--- src/rtl/semaforo_multi.sv ---
`timescale 1ns/1ps
// semaforo_multi: N-way round-robin traffic-light controller with min/max green.
// Define SEMAFORO_PED_EN to compile in the pedestrian WALK phase (ped_req / ped_walk).
module semaforo_multi #(
    parameter int N_DIR         = 4,
    parameter int GREEN_CYCLES  = 4,
    parameter int MAX_GREEN     = 8,
    parameter int YELLOW_CYCLES = 2,
    parameter int ALLRED_CYCLES = 1,
    parameter int PED_CYCLES    = 3
) (
    input  logic                     clock,
    input  logic                     reset_n,
    input  logic [N_DIR-1:0]         traffic,
`ifdef SEMAFORO_PED_EN
    input  logic                     ped_req,
    output logic                     ped_walk,
`endif
    output logic [2*N_DIR-1:0]       light,
    output logic [$clog2(N_DIR)-1:0] active_dir
);
    localparam int DW = $clog2(N_DIR);
    localparam int MA = (MAX_GREEN > GREEN_CYCLES) ? MAX_GREEN : GREEN_CYCLES;
    localparam int MB = (YELLOW_CYCLES > ALLRED_CYCLES) ? YELLOW_CYCLES : ALLRED_CYCLES;
    localparam int MC = (MA > MB) ? MA : MB;
    localparam int MP = (MC > PED_CYCLES) ? MC : PED_CYCLES;
    localparam int TW = $clog2(MP + 1);

`ifdef SEMAFORO_PED_EN
    typedef enum logic [1:0] {S_GREEN, S_YELLOW, S_ALLRED, S_WALK} state_t;
`else
    typedef enum logic [1:0] {S_GREEN, S_YELLOW, S_ALLRED} state_t;
`endif

    state_t          state, state_nx;
    logic [TW-1:0]   timer;
    logic [DW-1:0]   next_dir, cand, idx;
    logic            ped_pending, other_demand, go_yellow;

    assign other_demand = (|(traffic & ~(N_DIR'(1) << active_dir))) | ped_pending;
    assign go_yellow = timer >= TW'(GREEN_CYCLES - 1) && other_demand &&
                       (!traffic[active_dir] || timer >= TW'(MAX_GREEN - 1));

    // Nearest demanding approach after active_dir; plain successor if none.
    always_comb begin
        idx = '0;
        cand = (active_dir == DW'(N_DIR - 1)) ? '0 : active_dir + 1'b1;
        for (int k = N_DIR - 1; k >= 1; k--) begin
            idx = DW'((int'(active_dir) + k) % N_DIR);
            if (traffic[idx]) cand = idx;
        end
    end

    always_ff @(posedge clock or negedge reset_n)
        if (!reset_n) state <= S_GREEN;
        else state <= state_nx;

    always_comb begin
        state_nx = state;
        case (state)
            S_GREEN:  if (go_yellow) state_nx = S_YELLOW;
            S_YELLOW: if (timer == TW'(YELLOW_CYCLES - 1)) state_nx = S_ALLRED;
`ifdef SEMAFORO_PED_EN
            S_ALLRED: if (timer == TW'(ALLRED_CYCLES - 1)) state_nx = ped_pending ? S_WALK : S_GREEN;
            S_WALK:   if (timer == TW'(PED_CYCLES - 1)) state_nx = S_GREEN;
`else
            S_ALLRED: if (timer == TW'(ALLRED_CYCLES - 1)) state_nx = S_GREEN;
`endif
            default:  state_nx = S_GREEN;
        endcase
    end

    always_ff @(posedge clock or negedge reset_n)
        if (!reset_n) begin
            timer      <= '0;
            active_dir <= '0;
            next_dir   <= DW'(1);
        end else begin
            timer <= (state_nx != state) ? '0 : (timer == '1) ? timer : timer + 1'b1;
            if (state == S_GREEN && state_nx == S_YELLOW) next_dir <= cand;
            if (state != S_GREEN && state_nx == S_GREEN) active_dir <= next_dir;
        end

`ifdef SEMAFORO_PED_EN
    // A request arriving on the WALK entry edge stays pending for the next rotation.
    always_ff @(posedge clock or negedge reset_n)
        if (!reset_n) ped_pending <= 1'b0;
        else ped_pending <= ped_req | (ped_pending & !(state_nx == S_WALK && state != S_WALK));
`else
    assign ped_pending = 1'b0;
`endif

    always_comb begin
        light = '0;
        for (int i = 0; i < N_DIR; i++)
            light[2*i +: 2] = (DW'(i) != active_dir) ? 2'b10 :
                              (state == S_GREEN) ? 2'b00 :
                              (state == S_YELLOW) ? 2'b01 : 2'b10;
`ifdef SEMAFORO_PED_EN
        ped_walk = state == S_WALK;
`endif
    end
endmodule

--- config.mk ---
export PLATFORM = ihp-sg13g2
export DESIGN_NAME = semaforo_multi
export DESIGN_NICKNAME = d
export VERILOG_FILES = /design/src/rtl/semaforo_multi.sv
export SDC_FILE = /design/constraint.sdc
export NUM_CORES = 1
export LEC_CHECK = 0
export ABC_AREA = 1
export BUFFER_PORTS_ARGS = -buffer_cell sg13g2_buf_4
export CORE_AREA = 25 25 88 91
export CTS_CLUSTER_SIZE = 7
export DETAILED_ROUTE_END_ITERATION = 16
export DIE_AREA = 0 0 113 116
export PLACE_DENSITY_LB_ADDON = 0.1
export SYNTH_ARGS = -nofsm -noshare
export SYNTH_HDL_FRONTEND = slang
export SYNTH_SLANG_ARGS = --single-unit
--- constraint.sdc ---
create_clock -name clock -period 1.4 [get_ports clock]
set_clock_uncertainty 0.05 [all_clocks]
set_input_delay 0 -clock clock [delete_from_list [all_inputs] [get_ports clock]]
set_output_delay 0 -clock clock [all_outputs]
set_load 0.05 [all_outputs]
==> results of run 1 <==
==> worst max-delay path by stage <==
stage	cells after the start	start	slack (ns)	endpoint
3_3_place_gp	10	active_dir[0]	0.28	timer[2]
6_report	10	active_dir[0]	0.25	timer[3]
4_1_cts	10	active_dir[0]	0.23	timer[3]
5_1_grt	10	active_dir[0]	0.10	timer[3]
3_5_place_dp	10	active_dir[0]	0.26	timer[0]
2_1_floorplan	4	active_dir[1]	0.01	light[0]
==> cell families after synthesis <==
logic type             share of synthesized area [%]
AO/OA/AOI/OAI                                  5.254
XOR/XNOR                                       2.051
buffers and inverters                          12.69
flip-flops                                     34.62
AND/OR/NAND/NOR                                45.39
==> routing by layer <==
| layer | vias to the layer above | routed length, um |
|---|---|---|
| Metal5 | - | 0 |
| Metal4 | 0 | 18 |
| Metal3 | 8 | 1251 |
| Metal2 | 308 | 1310 |
| Metal1 | 401 | - |
==> cells in the mapped netlist <==
cell / instances
nand3_1: 11
a21oi_1: 3
nand2_1: 42
inv_1: 11
inv_4: 1
dfrbpq_1: 10
buf_16: 2
nand2_2: 3
nand3b_1: 1
nor2b_2: 2
inv_8: 1
a22oi_1: 1
nand2b_2: 1
nor2_2: 4
nor2_1: 15
o21ai_1: 4
xor2_1: 1
xnor2_1: 1
==> power by group <==
part,internal (mW),total [mW],switching (mW)
Clock,0.0426,0.0986,0.0559
Sequential,0.563,0.654,0.0901
Combinational,0.407,1.04,0.633
Total,1.01,1.79,0.779
==> flip-flops by register name (all words and copies together), names as in the netlist <==
| register | cells |
|---|---|
| timer | 4 |
| active_dir | 2 |
| next_dir | 2 |
| state | 2 |
==> per-stage QoR <==
step | power (mW) | cell area, um2 | std cells | utilization (%) | setup slack (ns)
after CTS | 1.818 | 1635 | 134 | 40.77 | 0.2299
after global routing | 1.940 | 1635 | 134 | 40.77 | 0.1013
final | 1.792 | 1635 | 134 | 40.77 | 0.2465
after global placement | 1.717 | 1591 | 130 | 39.68 | 0.2849
after detailed placement | 1.712 | 1591 | 130 | 39.68 | 0.2583
after floorplan | 1.507 | 1426 | 114 | - | 0.01303
==> area by class of cell <==
| cell class | count | area (um2) |
|---|---|---|
| inverters | 13 | 88.91 |
| repair buffers | 19 | 272.2 |
| fillers | 271 | 2375 |
| clock buffers | 3 | 27.22 |
| flip-flops and latches | 10 | 489.9 |
| multi-input cells | 89 | 756.6 |
==> critical path: cells and delay by family (launching register included) <==
kind | cells | cell delay (ns)
simple gates | 8 | 0.49
flops | 1 | 0.30
buf+inv | 2 | 0.18
==> repair_timing <==
item	4_1_cts	5_1_grt
hold buffers	1	0
endpoints found under the hold margin	5	0
resized for setup	0	0
==> results.yml, run 1 <==
final_layout:
  area_growth_pct: 15.51
  final_common_cell: "nand2_1"
  diodes: 0
  layout.nets: 142
  final_cell_mix: "42 x nand2_1, 15 x buf_4, 12 x nor2_1"
  drive_gt1_share_pct: 25.37
timing:
  slew_violations: 0
  finalSetupViolations: 0
  period_share_pct: 82.40
  finalHoldViolCount: 0
  fin_crit_ns: 1.154
  max_freq_ghz: 0.8669
  slew_headroom_pct: 89.93
  rsz0062_at_grt: "false"
  tightestPinTransition_ns: 0.2524
  drv_fanout: 0
  fin_tns_setup_ns: 0
  holdWs_ns: 0.2300
logic_synthesis:
  synth_cells: 114
  seq_area_frac_synth_pct: 34.62
  ys_warn_count: 1
  synthesis.area_mm2: 0.001415
  synth_top_area_share_pct: 34.62
  synth.net_count: 120
  yosysUniqueCellTypes: 18
  synth_area_leaders: "dfrbpq_1 35%, nand2_1 22%, nor2_1 7.7%"
  avgSynthCellArea_um2: 12.41
  synth.largest_area_cell: "dfrbpq_1"
  synth_seq_cells: 10
route:
  drcViolationCount: 0
  first_pass_iters: 4
  drt-initial-drc-count: 25
  vias: 717
  vias_per_cell: 5.351
  final_antenna_net_count: 0
  finalWirelength_mm: 2.580
  wl_per_cell_um: 19.25
grt:
  grtUsagemetal3_pct: 4.815
  grt_pass1_wl_mm: 4.233
  first_global_vias: 748
  antenna_found_initial: 0
  gr-total-overflow: 0
  use_metal2_pct: 6.821
  metal4_usage_pct: 0
  grt_most_used_layer: "Metal2"
  grt_max_degree: 9
  track_usage_pct: 2.865
cts:
  cts_buffer_depth: 2
  postCtsSetupRepairBufs: 0
  insertion_delay_ns: 0.16
  cts_made_buffers: 3
  cts.htree.levels: 1
  tritoncts: "done"
  path_clk_slew_ns: 0.06
  ctsRootBufferMaster: "buf_2"
  clock-sinks: 10
placed_design:
  place.port_buffers: 15
  gp_congestion: 0.5280
  dpl.hpwl_mm: 2.195
die:
  ios: 16
  die_h_um: 116
  std_cell_rows: 17
  die-area_mm2: 0.01311
  tapcell.inserted: 0
  die_w_um: 113
  design.core.area_mm2: 0.004010
  start_util_pct: 35.29
pwr:
  power.density_mw_per_mm2: 1096
  p_leak_nw: 153.7
  ir_worst_vdd_v: 0.005645
worst_setup_path:
  regToRegEndpoint: "timer[3]"
  ff2ff_setup_slack_ns: 0.25
  crit_top_cell: "nand2_1"
  arrival_ns: 1.14
  crit_required_ns: 1.39
  cp-start-kind: "flop"
  critPathKind: "reg -> reg"
  cp-end-kind: "flop"
  slowest_delay_ns: 0.30
  critical_path.cell_chain: "buf_8, inv_4, nand2_1, nand2_1, nor2_1, nand2_1, nand2_2, nand2b_2, nand2_2, nor2_2"
  path_max_fanout: 8
  rr_worst_depth: 10
  crit_path_top_delay_cell: "dfrbpq_1"
  r2r_start: "active_dir[0]"
min_path:
  hold_class: "in -> reg"
  hold-path-cell-count: 9
  min_to: "next_dir[0]"
  hp-start: "traffic[2]"
flow_run:
  max_cap_viol_count: 0
run_status:
  outcome: "finished, final reports clean"
(Power assumes the default switching activity.)
==> run 2: changes to the inputs <==
- ABC_AREA: 1 -> 0
- clock period: 1.4 -> 1 ns (I/O delays scaled with it)
==> run 2 against run 1 <==
  * The run now ends with negative setup slack unresolved
  * Synthesized cell count decreased by 25%
  * Register-to-register slack got worse by 0.36 ns
  * Final area is 16% higher
  * Setup slack got worse by 0.36 ns
  * Utilization increased by 6.7 points
  * Final cell count is 3.0% higher
  * Largest power group unchanged
  * Non-clock buffer count rose by 32
  * Sequential share of layout area shrank 4.0 points
  * Sequential power is 36% higher
  * Wire length rose by 17%
  * Via count is 6.6% higher
  * Hold slack got worse by 0.15 ns
==> results.yml, run 2 <==
timing:
  finalHoldViolCount: 0
  slew_violations: 0
  slew_headroom_pct: 91.67
  drv_fanout: 0
  fin_tns_setup_ns: -0.5468
  max_freq_ghz: 0.8982
  worst_slack_ns: -0.1133
  finalSetupViolations: 7
  period_share_pct: 111.3
  fin_crit_ns: 1.113
  rsz0062_at_grt: "true"
  tightestPinTransition_ns: 0.2088
die:
  die_w_um: 113
  start_util_pct: 32.31
  std_cell_rows: 17
  ios: 16
  design.core.area_mm2: 0.004010
  die_h_um: 116
  die-area_mm2: 0.01311
  tapcell.inserted: 0
logic_synthesis:
  seq_area_frac_synth_pct: 37.82
  synth.net_count: 92
  ys_top_cells_by_count: "10 x dfrbpq_1, 9 x o21ai_1, 7 x a21oi_1, 7 x nand2_1, 7 x nand2b_1"
  avgSynthCellArea_um2: 15.06
  synthMostInstantiatedCell: "dfrbpq_1"
  synthesis.area_mm2: 0.001295
  synth_cells: 86
  synth_seq_cells: 10
  yosysUniqueCellTypes: 26
  synth_ff_type: "dfrbpq_1"
  synth_top_area_share_pct: 37.82
  ys_warn_count: 1
  synth.largest_area_cell: "dfrbpq_1"
  synth_area_leaders: "dfrbpq_1 38%, o21ai_1 6.3%, a21oi_1 4.9%"
grt:
  track_usage_pct: 3.358
  grt_max_degree: 9
  grt_pass1_wl_mm: 4.939
  first_global_vias: 809
  antenna_found_initial: 0
  gr-total-overflow: 0
route:
  finalWirelength_mm: 3.010
  vias_per_cell: 5.536
  drt-initial-drc-count: 26
  first_pass_iters: 3
  drcViolationCount: 0
  wirelength_metal2_mm: 1.777
  routed-wl-metal3_mm: 1.194
  vias: 764
  final_antenna_net_count: 0
  metal4_length_um: 38
  wl_per_cell_um: 21.81
placed_design:
  gp_congestion: 0.4897
  dpl.hpwl_mm: 2.358
  place.port_buffers: 15
final_layout:
  multiInputGateArea_um2: 758.4
  layout.nets: 145
  area_growth_pct: 46.92
  final_core_util_pct: 47.47
  top_register: "timer"
  ff_latch_area_um2: 493.5
  final_cell_mix: "26 x buf_1, 13 x buf_4, 9 x o21ai_1, 9 x buf_2, 8 x dfrbpq_1"
  final_common_cell: "buf_1"
  diodes: 0
  drive_gt1_share_pct: 31.16
  largest_reg_flops: 4
  fillers: 254
min_path:
  hp-start: "traffic[2]"
  min_to: "next_dir[1]"
  hold-path-cell-count: 4
  hold_class: "in -> reg"
pwr:
  ir_worst_vdd_v: 0.009881
  p_leak_nw: 142.8
  power.density_mw_per_mm2: 1426
cts:
  cts.htree.levels: 1
  cts_made_buffers: 3
  tritoncts: "done"
  insertion_delay_ns: 0.17
  ctsRootBufferMaster: "buf_2"
  clock-sinks: 10
  cts_buffer_depth: 2
  path_clk_slew_ns: 0.06
run_status:
  outcome: "finished with violations"
  violations: "negative setup slack"
worst_setup_path:
  cp-start-kind: "flop"
  critPathKind: "reg -> reg"
  regToRegEndpoint: "next_dir[0]"
  crit_required_ns: 1.01
  arrival_ns: 1.12
  path_max_fanout: 5
  rr_worst_depth: 5
  ff2ff_setup_slack_ns: -0.11
  r2r_start: "active_dir[0]"
  cp-end-kind: "flop"
flow_run:
  max_cap_viol_count: 0
-- run 2: logic make-up after synthesis --
logic type / after synthesis / synth area share [%]
buffers and inverters: 9 / 7.283
flip-flops: 10 / 37.82
AO/OA/AOI/OAI: 25 / 20.30
AND/OR/NAND/NOR: 38 / 27.45
multiplexers: 4 / 7.143
-- run 2: worst max-delay path by stage --
stage | startpoint | endpoint | cells after the start | slack (ns)
2_1_floorplan | active_dir[0] | next_dir[1] | 5 | -0.17
3_3_place_gp | active_dir[0] | next_dir[0] | 5 | -0.10
3_5_place_dp | active_dir[0] | next_dir[0] | 5 | -0.13
4_1_cts | active_dir[0] | next_dir[1] | 5 | -0.11
5_1_grt | active_dir[0] | next_dir[1] | 7 | -0.18
6_report | active_dir[0] | next_dir[0] | 5 | -0.11
-- run 2: repair_timing --
action / in CTS / in global routing
cloned: 0 / 0
endpoints found under the hold margin: 4 / 0
setup buffers: 10 / 0
pin swaps: 8 / 3
gates resized for setup: 9 / 15
hold buffers: 1 / 0
endpoints found under the setup margin: 10 / 15
-- run 2: critical path, cell delays in order (launching register included) --
cell and delay, ns:
dfrbpq_2 0.23, mux4_1 0.25, o21ai_1 0.12, a21oi_2 0.10
nor2_2 0.09, mux2_1 0.17
-- run 2: routing by layer --
layer | share of wire, % | up-vias | GRT usage [%]
Metal1 | - | 418 | -
Metal2 | 59 | 336 | 8.966
Metal3 | 40 | 10 | 4.871
Metal4 | 1.3 | 0 | 0
Metal5 | 0 | - | 0
-- run 2: metrics by stage --
stage	instance area (um2)	cells	total power, mW	hold slack [ns]	setup slack (ns)
after floorplan	1306	86	1.842	0.04701	-0.1693
after global placement	1649	123	2.305	0.1440	-0.1010
after detailed placement	1649	123	2.315	0.1469	-0.1305
after CTS	1811	138	2.615	0.07980	-0.1135
after global routing	1903	138	2.917	0.07930	-0.1764
final	1903	138	2.714	0.08094	-0.1133
-- run 2: layout make-up --
class	instances	area share [%]
multi-input cells	67	39.85
repair buffers	51	30.60
flip-flops and latches	10	25.93
clock buffers	4	1.811
inverters	6	1.811
-- run 2: report_power, final --
part	total, mW	internal (mW)	switching [mW]
Clock	0.159	0.0709	0.0883
Combinational	1.67	0.812	0.855
Sequential	0.888	0.797	0.0911
